$ cat config.mk
export PLATFORM = asap7
export DESIGN_NAME = lap_stopwatch_core
export DESIGN_NICKNAME = d
export VERILOG_FILES = /design/src/rtl/lap_stopwatch_core.sv
export SDC_FILE = /design/constraint.sdc
export NUM_CORES = 1
export LEC_CHECK = 0
export ABC_AREA = 1
export BUFFER_PORTS_ARGS = -buffer_cell BUFx2_ASAP7_75t_R
export CELL_PAD_IN_SITES_DETAIL_PLACEMENT = 0
export CELL_PAD_IN_SITES_GLOBAL_PLACEMENT = 2
export CORE_MARGIN = 0.5
export CORE_UTILIZATION = 36
export CORNER = TC
export CTS_CLUSTER_SIZE = 16
export DETAILED_ROUTE_END_ITERATION = 16
export GPL_TIMING_DRIVEN = 0
export PLACE_DENSITY = 0.81
export SLEW_MARGIN = 10
export SYNTH_ARGS = -nofsm -noshare
export SYNTH_HDL_FRONTEND = slang
export SYNTH_SLANG_ARGS = --single-unit
$ cat constraint.sdc
# times in ps, capacitances in fF
create_clock -name clk -period 426 [get_ports clk]
set_input_delay 21.3 -clock clk [delete_from_list [all_inputs] [get_ports clk]]
set_output_delay 21.3 -clock clk [all_outputs]
set_load 2 [all_outputs]
$ cat src/rtl/lap_stopwatch_core.sv
// lap_stopwatch_core: prescaled hundredths stopwatch with an 8-digit packed-BCD
// time (HH:MM:SS.cc), lap hold, stopped clear, preset load and a configurable hour wrap.
// Optional build macro COUNTDOWN_EN adds count-down mode with a done pulse at zero.
// start/lap are debounced level inputs; only their rising edges act.
// load is a single-cycle strobe with no ready: it is taken only while stopped and dropped otherwise.
module lap_stopwatch_core #(
   parameter int CLK_HZ    = 100000000,
   parameter int TICK_HZ   = 100,
   parameter int MAX_HOURS = 99
) (
   input  logic        clk,
   input  logic        reset,
   input  logic        start,
   input  logic        lap,
   input  logic        mode_down,
   input  logic        load,
   input  logic [31:0] preset,
   output logic [31:0] time_bcd,
   output logic [31:0] disp_bcd,
   output logic        running,
   output logic        lap_active,
   output logic        tick,
   output logic        done
);

   localparam int DIV = CLK_HZ / TICK_HZ;
   localparam int PW  = $clog2(DIV);
   localparam logic [PW-1:0] PRESC_LAST = PW'(DIV - 1);

   typedef enum logic {STOPPED = 1'b0, RUNNING = 1'b1} state_t;

   state_t        state_q, state_d;
   logic [31:0]   time_q, time_d;
   logic [31:0]   lap_reg_q, lap_reg_d;
   logic          lap_active_q, lap_active_d;
   logic [PW-1:0] presc_q, presc_d;
   logic          done_q, done_d;
   logic          start_prev, lap_prev;
   logic          start_edge, lap_edge;
   logic          presc_wrap;
   logic          unused_mode;

   // Binary value of a two-digit BCD hour field.
   function automatic int hour_val(input logic [7:0] h);
      return int'(h[7:4]) * 10 + int'(h[3:0]);
   endfunction

   // Clamp each preset digit into its legal range (tens of SS/MM to 5, others to 9).
   function automatic logic [31:0] bcd_clamp(input logic [31:0] p);
      logic [31:0] r;
      r = p;
      for (int i = 0; i < 8; i++) begin
         if ((i == 3) || (i == 5)) begin
            if (r[i*4 +: 4] > 4'd5) r[i*4 +: 4] = 4'd5;
         end else begin
            if (r[i*4 +: 4] > 4'd9) r[i*4 +: 4] = 4'd9;
         end
      end
      return r;
   endfunction

   // Advance time by one hundredth; at the hour limit a carry wraps everything to zero.
   function automatic logic [31:0] bcd_inc(input logic [31:0] t);
      logic [31:0] r;
      logic        c;
      r = t;
      c = 1'b1;
      for (int i = 0; i < 6; i++) begin
         if (c) begin
            if (r[i*4 +: 4] >= (((i == 3) || (i == 5)) ? 4'd5 : 4'd9)) begin
               r[i*4 +: 4] = 4'd0;
            end else begin
               r[i*4 +: 4] = r[i*4 +: 4] + 4'd1;
               c = 1'b0;
            end
         end
      end
      if (c) begin
         if (hour_val(r[31:24]) >= MAX_HOURS) begin
            r = 32'd0;
         end else if (r[27:24] >= 4'd9) begin
            r[27:24] = 4'd0;
            r[31:28] = r[31:28] + 4'd1;
         end else begin
            r[27:24] = r[27:24] + 4'd1;
         end
      end
      return r;
   endfunction

`ifdef COUNTDOWN_EN
   // Step time back one hundredth; zero stays zero (the caller stops there).
   function automatic logic [31:0] bcd_dec(input logic [31:0] t);
      logic [31:0] r;
      logic        b;
      r = t;
      b = (t != 32'd0);
      for (int i = 0; i < 8; i++) begin
         if (b) begin
            if (r[i*4 +: 4] == 4'd0) begin
               r[i*4 +: 4] = ((i == 3) || (i == 5)) ? 4'd5 : 4'd9;
            end else begin
               r[i*4 +: 4] = r[i*4 +: 4] - 4'd1;
               b = 1'b0;
            end
         end
      end
      return r;
   endfunction
`endif

   assign start_edge  = start & ~start_prev;
   assign lap_edge    = lap & ~lap_prev;
   assign presc_wrap  = (presc_q == PRESC_LAST);
   assign unused_mode = mode_down;

   // Register stage for FSM state, time, lap hold, prescaler and button history.
   always_ff @(posedge clk) begin
      if (reset) begin
         state_q      <= STOPPED;
         time_q       <= 32'd0;
         lap_reg_q    <= 32'd0;
         lap_active_q <= 1'b0;
         presc_q      <= '0;
         done_q       <= 1'b0;
         start_prev   <= start;
         lap_prev     <= lap;
      end else begin
         state_q      <= state_d;
         time_q       <= time_d;
         lap_reg_q    <= lap_reg_d;
         lap_active_q <= lap_active_d;
         presc_q      <= presc_d;
         done_q       <= done_d;
         start_prev   <= start;
         lap_prev     <= lap;
      end
   end

   // Next-state and datapath decisions; start beats lap when both edges coincide.
   always_comb begin
      state_d      = state_q;
      time_d       = time_q;
      lap_reg_d    = lap_reg_q;
      lap_active_d = lap_active_q;
      presc_d      = presc_q;
      done_d       = 1'b0;
      case (state_q)
         STOPPED: begin
            if (lap_edge && !start_edge) begin
               time_d       = 32'd0;
               lap_active_d = 1'b0;
               presc_d      = '0;
            end
            if (load) begin
               time_d  = bcd_clamp(preset);
               presc_d = '0;
            end
            if (start_edge) begin
`ifdef COUNTDOWN_EN
               if (!(mode_down && (time_d == 32'd0))) state_d = RUNNING;
`else
               state_d = RUNNING;
`endif
            end
         end
         RUNNING: begin
            if (start_edge) begin
               // Prescaler keeps its phase so a resume continues the interrupted tick.
               state_d      = STOPPED;
               lap_active_d = 1'b0;
            end else begin
               if (lap_edge) begin
                  if (!lap_active_q) begin
                     lap_reg_d    = time_q;
                     lap_active_d = 1'b1;
                  end else begin
                     lap_active_d = 1'b0;
                  end
               end
               if (presc_wrap) begin
                  presc_d = '0;
`ifdef COUNTDOWN_EN
                  if (mode_down) begin
                     time_d = bcd_dec(time_q);
                     if (time_d == 32'd0) begin
                        done_d       = 1'b1;
                        state_d      = STOPPED;
                        lap_active_d = 1'b0;
                     end
                  end else begin
                     time_d = bcd_inc(time_q);
                  end
`else
                  time_d = bcd_inc(time_q);
`endif
               end else begin
                  presc_d = presc_q + 1'b1;
               end
            end
         end
         default: state_d = STOPPED;
      endcase
   end

   assign running    = (state_q == RUNNING);
   assign tick       = running && presc_wrap && !start_edge;
   assign time_bcd   = time_q;
   assign lap_active = lap_active_q;
   assign disp_bcd   = lap_active_q ? lap_reg_q : time_q;
   assign done       = done_q;

endmodule

==> metrics.txt, run 1 <==
Sw Share approximately 33%; I/O pin cnt 106; Nets 883; final setup skew 5.894 ps; Clock Power Share 27.7%; Max Freq around 2500 MHz; crit path max fanout 8; cts bufs inserted 9; Buf/Inv on CP 3; Worst path slowest cell DFFHQNx1; Critical R2R Launch time_bcd[28]; Synth Area per Inst 0.1181 µm²; starting density of the core around 37%; htree depth 3; commonest non-fill, non-tap cell in the layout BUFx2; Final Max Slew Viols 0; hpwl dp 1497 µm; Cells after Synth ~690; leakage power 82.64 nW; RSZ-0062 raised after global routing false; Sum Neg Setup Slack 0 ps; Synth Flop Type DFFHQNx1; sequential area share after synthesis a little under a third; clock net sink count 88; status completed; P_sw 0.2159 mW; VDD IR max 1997 µV; Worst slew margin a little under 70%; pwr dens 6761 nW/µm²; Critical Path AT 459 ps; FF-to-FF path depth 13; global-route usage over all layers 9.209%; Hold Crit Class primary input to register; CP cell instances BUFx4f -> NOR2x1 -> FAx1 -> INVx1 -> FAx1 -> AND2x2 -> OA21x2 -> NAND2x1 -> INVx1 -> OAI21x1 -> OAI21x1 -> NOR2x1 -> NOR2x2; Pint between 0.4 and 0.5 mW; core area 222.9 µm²; clock latency on the worst-skew pair 67 ps; largest net degree at the start of global routing 15; setup ws final 28.54 ps; area grow syn2layout 19.22%; Max-cap violations 0; gp weighted congestion 0.5613; combinational power share 30.6%; crit end category register; delay of the slowest critical-path stage 56 ps; vias in the first global route between 6,000 and 7,000; Hold Violations, Final 0; worst-case clock buffer depth 2; reg-to-reg endpoint time_bcd[29]; Root Driver BUFx4; CP Launch Type register; ant diodes 0; async set or reset register ratio after synthesis 0%; synth unique cells 36; antenna viol nets, final 0; 1st-pass router iterations 5; CTS tree built; setup violators final 0; Yosys Warn Count 1; row count 55; syn_nets 731; die outline width 16.06 µm; die area around 260 µm²; hold path depth 4; Worst path top cell family by delay simple AND/OR/NAND/NOR gates; Final Cycle Share 93.30%; flops & latches, synth 88; wire length per cell 2.014 µm; hold path startpoint preset[23]; total wire length 1927 µm; most frequent cells in the layout 169 x BUFx2, 89 x INVx1, 88 x DFFHQNx1; via count 6,501; share of cells above drive strength 1 33.77%; Reg clk slew, reported paths 28 ps; Final min period 397.5 ps; grt ovf 0; Flop pwr share 41.8%; Post-Syn Area between 80 and 90 µm²; port bufs slightly above 100; register-to-register setup slack 29 ps; # DRC 0; chip height 16.06 µm; crit path kind register to register; Via density 6.793; Worst EP required 488 ps; initial DRC count 122; wire length of the first global-routing pass 3090 µm; Worst-Margin Slew approximately 98 ps; Endpoint, Worst Hold time_bcd[22]; Setup WS pre-CTS 2.017 ps
[synth_stat cells, types with 5 or more instances]
master    instances  area [µm²]
OR3x1            18       1.575
AND2x2           23       2.012
AOI211x1          5      0.8748
INVx1            90       3.937
DFFHQNx1         88       25.66
AO21x1           68       5.949
XOR2x2           13       2.085
AND3x1           27       2.362
OA211x2          10       1.166
OAI21x1          58       6.765
AOI21x1          62       7.232
NAND2x1          42       3.674
BUFx2            28       2.041
NOR2x1           78       6.823
OA21x2           31       3.164
NOR2x2            5      0.7290
AO32x1            8      0.9331
[timing repair]
item	in CTS	in global routing
resized for setup	0	1
endpoints found under the hold margin	22	1
endpoints found under the setup margin	0	6
hold buffers	37	1
setup buffers	0	1
[registers in the layout, indices dropped and copies added (netlist names)]
name,cells
presc_q,20
running,1
lap_prev,1
lap_active,1
lap_reg_q,32
time_bcd,32
start_prev,1
[cell type report]
type                            count  area (µm²)
Tap cell                          110       3.208
Clock buffer                       13       1.983
Multi-Input combinational cell    474       49.18
Inverter                           96       4.345
Buffer                             32       2.420
Sequential cell                    88       25.66
Fill cell                        1226       125.6
Timing Repair Buffer              141       10.29
Tie cell                            1     0.04374
Clock inverter                      2      0.1895
[routing by layer]
metal  global-route usage (%)  wire length [µm]  vias up
M3                      18.97               961      280
M1                          -                 -     2593
M2                      21.58               804     3556
M6                          0                 0        0
M7                          0                 0        -
M5                      1.983                48        0
M4                      2.112               112       72
[kinds of logic (layout without fill, tap and decap cells)]
kind of cell	Yosys count	count (layout)	synth area share, %
adder cells (fa/ha/maj)	2	2	0.5001
buffers and inverters	128	284	8.269
XOR/XNOR	14	14	2.750
flip-flops	88	88	31.43
AND/OR/NAND/NOR	210	210	23.97
other	1	1	0.05358
AO/OA/AOI/OAI	248	248	33.02
[worst max-delay path by stage]
stage                  from  depth (start not counted)  slack (ps)      endpoint
6_report       time_bcd[28]                         13          29  time_bcd[29]
5_1_grt        time_bcd[28]                         13           8  time_bcd[29]
4_1_cts        time_bcd[29]                         13           3  time_bcd[31]
3_5_place_dp   time_bcd[29]                         13           2  time_bcd[31]
3_3_place_gp   time_bcd[29]                         13           5  time_bcd[31]
2_1_floorplan  time_bcd[29]                         13          33  time_bcd[29]
[power groups by stage]
stage / combinational [mW] / sequential (mW) / clock, mW
final: 0.201 / 0.275 / 0.182
after CTS: 0.202 / 0.275 / 0.185
after global routing: 0.211 / 0.276 / 0.191
after floorplan: 0.150 / 0.284 / 0
after detailed placement: 0.195 / 0.285 / 0
after global placement: 0.194 / 0.285 / 0
[worst reg2reg max path: cells and delay by family (launching register included)]
kind            cells  stage delay (ps)
compound gates      3               89
buf+inv             3               60
simple gates        5              104
fa+ha+maj           2               85
flops               1               56
[metrics by stage]
step / cells / utilization [%] / hold slack, ps / cell area, µm² / power [mW]
6_report: 957 / 43.66 / 3.368 / 97.32 / 0.6580
5_1_grt: 957 / 43.66 / 0.5415 / 97.32 / 0.6774
4_1_cts: 955 / 43.58 / 0.4513 / 97.15 / 0.6615
3_5_place_dp: 903 / 41.39 / 31.09 / 92.28 / 0.4805
3_3_place_gp: 903 / 41.39 / 30.99 / 92.28 / 0.4790
2_1_floorplan: 691 / - / 10.69 / 81.63 / 0.4336
Note: power is estimated with default switching activity, not from simulation.
==> run 2: changes to the inputs <==
--- a/config.mk
+++ b/config.mk
@@ -9,7 +9,7 @@
 export BUFFER_PORTS_ARGS = -buffer_cell BUFx2_ASAP7_75t_R
 export CELL_PAD_IN_SITES_DETAIL_PLACEMENT = 0
 export CELL_PAD_IN_SITES_GLOBAL_PLACEMENT = 2
-export CORE_MARGIN = 0.5
+export CORE_MARGIN = 1
 export CORE_UTILIZATION = 36
 export CORNER = TC
 export CTS_CLUSTER_SIZE = 16
@@ -20,3 +20,4 @@
 export SYNTH_ARGS = -nofsm -noshare
 export SYNTH_HDL_FRONTEND = slang
 export SYNTH_SLANG_ARGS = --single-unit
+export TNS_END_PERCENT = 50
==> run 2 against run 1 <==
Worst hold slack better by 1.3 ps. Utilization is 0.41 points higher. Critical path type unchanged. Critical path depth stayed put. Combinational power hardly changed. Via count hardly changed. First-iteration DRC count is 30% higher. Register-to-register slack worse by 5 ps. Clock skew is 0.12 ps lower. Cell count is 0.63% higher.
==> metrics.txt, run 2 (synthesis results as in run 1) <==
Worst path slowest cell DFFHQNx1; gp weighted congestion 0.5438 (-3.1%); Worst path top cell family by delay compound AO/OA/AOI/OAI gates; initial DRC count 158 (+30%); Nets 888 (+0.57%); port bufs 102 (unchanged); chip height 17.06 µm (+6.2%); Worst-Margin Slew 92.22 ps (-5.500 ps); # DRC 0 (unchanged); status completed; delay of the slowest critical-path stage 53 ps (-3 ps); global-route usage over all layers 8.381% (-0.83 points); final setup skew 5.776 ps (-0.1174 ps); CP Launch Type register; final instance area 98.24 µm² (+0.94%); Post-CTS Setup Bufs 0 (unchanged); largest net degree at the start of global routing 16 (+1); Final Cycle Share 94.39% (+1.1 points); Inst Count DP 903 (unchanged); ant diodes 0 (unchanged); core area 222.9 µm² (unchanged); commonest non-fill, non-tap cell in the layout BUFx2; starting density of the core 36.62% (unchanged); Hold WS 4.649 ps (+1.281 ps); die outline width 17.06 µm (+6.2%); 1st-pass router iterations 3 (-2); Post-Layout Cell Count 963 (+0.63%); Buf/Inv on CP 4 (+1); Final min period 402.1 ps (+4.643 ps); clock net sink count 88 (unchanged); post-route M2 wirelength 844 µm (+5.0%); via count 6,504 (+0.046%); Final Power 0.6807 mW (+3.5%); RSZ-0062 raised after global routing false; VDD IR max 2114 µV (+5.9%); row count 55 (unchanged); die area 291.0 µm² (+13%); crit end category register; most frequent cells in the layout 174 x BUFx2, 89 x INVx1, 88 x DFFHQNx1; Hold Crit Class primary input to register; Worst EP required 490 ps (+2 ps); share of cells above drive strength 1 34.23% (+0.47 points); CP cell instances BUFx3 -> INVx2 -> FAx1 -> INVx1 -> FAx1 -> AND2x2 -> OA21x2 -> NAND2x1 -> INVx1 -> OAI21x1 -> OAI21x1 -> NOR2x1 -> NOR2x2; setup ws final 23.90 ps (-4.643 ps); hpwl dp 1555 µm (+3.9%); Sum Neg Setup Slack 0 ps (unchanged); clock latency on the worst-skew pair 67 ps (about the same); worst-case clock buffer depth 2 (unchanged); total wire length 1986 µm (+3.1%); Final Max Slew Viols 0 (unchanged); area of placed instances 92.28 µm² (unchanged); leakage power 83.58 nW (+1.1%); Reg clk slew, reported paths 28 ps (about the same); wire length per cell 2.062 µm (+2.4%); cts bufs inserted 9 (unchanged); pwr dens 6929 nW/µm² (+2.5%); vias in the first global route 6,212 (-2.1%); htree depth 3 (unchanged); Via density 6.754 (-0.58%); setup violators final 0 (unchanged); crit path max fanout 7 (-1); Critical Path AT 466 ps (+7 ps); grt ovf 0 (unchanged); CTS tree built; Worst slew margin 71.18% (+1.7 points); WL M3 959 µm (-0.21%); Hold Violations, Final 0 (unchanged); crit path kind register to register; wire length of the first global-routing pass 3096 µm (+0.19%); Root Driver BUFx4; WL M4 118 µm (+5.4%); antenna viol nets, final 0 (unchanged); Max-cap violations 0 (unchanged); area grow syn2layout 20.34%; FILL cells 1,151 (-6.1%); Max Freq 2487 MHz (-1.2%); I/O pin cnt 106 (unchanged); fin util 44.07% (+0.41 points); Setup WS pre-CTS -0.5720 ps (-2.590 ps)
-- run 2: cell count changes in the layout (fill, tap and decap cells not counted), sizes merged --
cell / change
BUF: +6
CKINVDC: +1
INV: -1
-- run 2: final cells by class --
cell class,count,area (µm²),area share [%]
clock buffers,14,2.318,2.360
plain buffers,32,2.420,2.464
repair buffers,146,10.64,10.83
inverters,96,4.345,4.423
well taps,110,3.208,3.265
tie cells,1,0.04374,0.04452
clock inverters,2,0.4228,0.4304
multi-input cells,474,49.18,50.06
flip-flops and latches,88,25.66,26.12
-- run 2: metal layers --
| layer | vias to the layer above | GRT usage [%] | part of all wire [%] |
|---|---|---|---|
| M1 | 2604 | - | - |
| M2 | 3527 | 19.48 | 42 |
| M3 | 300 | 17.13 | 48 |
| M4 | 73 | 2.150 | 5.9 |
| M5 | 0 | 1.873 | 3.2 |
| M6 | 0 | 0 | 0 |
| M7 | - | 0 | 0 |
-- run 2: report_power, final --
group / leakage (nW) / internal (mW) / switching (mW)
sequential: 19.5 / 0.262 / 0.0131
clock: 3.53 / 0.112 / 0.0923
combinational: 60.5 / 0.0870 / 0.115
total: 83.6 / 0.460 / 0.220
-- run 2: worst paths after layout --
path,startpoint,end,slack (ps),cells after the start
worst max-delay path,time_bcd[29],time_bcd[31],24,13
worst min-delay path,preset[31],time_bcd[31],5,5
worst max register to register,time_bcd[29],time_bcd[31],24,13
worst min register to register,lap_reg_q[17],lap_reg_q[17],53,1
-- run 2: timing repair --
item	4_1_cts	5_1_grt
resized for setup	0	1
hold endpoints to repair	23	2
hold buffers	42	2
setup endpoints to repair	0	6
-- run 2: worst register-to-register path: stages, from the launching register on --
cell      delay (ps)
DFFHQNx1          53
BUFx3             28
INVx2             24
FAx1              44
INVx1             22
FAx1              46
AND2x2            27
OA21x2            17
NAND2x1           15
INVx1             13
OAI21x1           38
OAI21x1           35
NOR2x1            25
NOR2x2            14
==> run 3: changes to the inputs <==
--- a/config.mk
+++ b/config.mk
@@ -14,7 +14,6 @@
 export CORNER = TC
 export CTS_CLUSTER_SIZE = 16
 export DETAILED_ROUTE_END_ITERATION = 16
-export GPL_TIMING_DRIVEN = 0
 export PLACE_DENSITY = 0.81
 export SLEW_MARGIN = 10
 export SYNTH_ARGS = -nofsm -noshare
==> run 3 against run 2 <==
Utilization fell by 1.4 points. Power fell by 12%. Setup slack improved by 2.8 ps. Wire length fell by 11%. Flip-flop and latch count did not move. Critical path depth fell by 1. Via count fell by 3.7%. Critical endpoint unchanged. Largest cell class unchanged.
==> metrics.txt, run 3 (synthesis results as in run 1) <==
Sw Share 33.94% (+1.6 points); final instance area 95.21 µm² (-3.1%); clock latency on the worst-skew pair 65 ps (-2 ps); crit path kind register to register; Nets 861 (-3.0%); Hold Buf Count CTS 32 (-24%); antenna viol nets, final 0 (unchanged); leakage power 79.97 nW (-4.3%); Worst slew margin 62.13% (-9.0 points); largest net degree at the start of global routing 35 (+19); port bufs 103 (+0.98%); Flop pwr share 46.2% (+5.8 points); starting density of the core 36.62% (unchanged); Critical Path AT 459 ps (-6 ps); CTS tree built; vias in the first global route 6,188 (-0.39%); wire length of the first global-routing pass 2877 µm (-7.1%); Via density 6.708 (-0.68%); pwr dens 6283 nW/µm² (-9.3%); die outline width 17.06 µm (unchanged); row count 55 (unchanged); initial DRC count 138 (-13%); crit end category register; # DRC 0 (unchanged); htree depth 3 (unchanged); Final Power 0.5982 mW (-12%); global-route usage over all layers 7.615% (-0.77 points); core area 222.9 µm² (unchanged); Max Freq 2505 MHz (+0.71%); WL M4 119 µm (+0.85%); post-route M2 wirelength 710 µm (-16%); share of cells above drive strength 1 32.16% (-2.1 points); clock net sink count 88 (unchanged); Root Driver BUFx4; Pint 0.3950 mW (-14%); cts bufs inserted 9 (unchanged); Worst EP required 486 ps (-4 ps); Final min period 399.3 ps (-2.823 ps); chip height 17.06 µm (unchanged); VDD IR max 1848 µV (-13%); FILL cells 1,187 (+3.1%); WL M3 871 µm (-9.2%); multi-input logic area 49.18 µm² (unchanged); Hold Violations, Final 0 (unchanged); combinational power share 32.7% (+3.0 points); grt ovf 0 (unchanged); RSZ-0062 raised after global routing false; Storage cell area 25.68 µm² (about the same); 1st-pass router iterations 2 (-1); P_sw 0.2030 mW (-7.9%); Hold Crit Class primary input to register; I/O pin cnt 106 (unchanged); CP Launch Type register; Final Max Slew Viols 0 (unchanged); Final Cycle Share 93.73% (-0.66 points); ant diodes 0 (unchanged); most frequent cells in the layout 140 x BUFx2, 88 x INVx1, 87 x DFFHQNx1; Post-CTS Setup Bufs 0 (unchanged); commonest non-fill, non-tap cell in the layout BUFx2; final setup skew 4.564 ps (-1.212 ps); Reg clk slew, reported paths 27 ps (-2 ps); Clock Power Share 21.2% (-8.8 points); Max-cap violations 0 (unchanged); area of placed instances 91.52 µm² (-0.82%); die area 291.0 µm² (unchanged); worst-case clock buffer depth 2 (unchanged); wire length per cell 1.896 µm (-8.1%); area grow syn2layout 16.63%; total wire length 1771 µm (-11%); crit path max fanout 6 (-1); Worst-Margin Slew 121.2 ps (+28.95 ps); via count 6,265 (-3.7%); # resized after CTS 0 (unchanged); status completed; setup violators final 0 (unchanged); gp weighted congestion 0.5463 (+0.46%); Sum Neg Setup Slack 0 ps (unchanged); hpwl dp 1368 µm (-12%)
run 3: power by group through the flow:
stage	clock (mW)	sequential, mW	combinational (mW)
after floorplan	0	0.284	0.150
after global placement	0	0.286	0.191
after detailed placement	0	0.287	0.192
after CTS	0.131	0.276	0.197
after global routing	0.137	0.277	0.206
final	0.127	0.276	0.195
run 3: path summary, 6_finish.rpt:
check | depth (start not counted) | startpoint | slack [ps] | endpoint
setup / recovery | 12 | time_bcd[26] | 27 | time_bcd[31]
setup reg to reg | 12 | time_bcd[26] | 27 | time_bcd[31]
hold reg to reg | 1 | lap_reg_q[18] | 53 | lap_reg_q[18]
hold / removal | 5 | preset[28] | 3 | time_bcd[28]
run 3: final cells by class:
type,instances,area share (%)
Multi-Input combinational cell,474,51.65
Sequential cell,88,26.97
Timing Repair Buffer,151,12.04
Inverter,96,4.579
Tap cell,110,3.369
Clock buffer,13,1.271
Clock inverter,1,0.07657
Tie cell,1,0.04594
run 3: routing by layer:
layer,track usage (%),vias up,share of wire (%)
M7,0,-,0
M6,0,0,0
M5,1.901,0,4.0
M4,2.274,71,6.7
M3,15.66,253,49
M2,17.12,3393,40
M1,-,2548,-
run 3: worst max-delay path, cell delays in order, from the launching register on:
cell and delay (ps):
DFFHQNx1 72, INVx1 31, FAx1 43, INVx1 22
FAx1 45, AND2x2 26, OA21x2 17, NAND2x1 15
INVx1 13, OAI21x1 37, OAI21x1 32, NOR2x1 23
NOR2x2 14
run 3: metrics by stage:
step	util [%]	cells	hold WS [ps]	setup slack, ps
2_1_floorplan	-	691	10.69	32.84
3_3_place_gp	41.05	887	29.26	40.39
3_5_place_dp	41.05	887	29.53	33.71
4_1_cts	42.68	933	0.2005	28.17
5_1_grt	42.71	934	0.6276	7.565
6_report	42.71	934	3.051	26.72
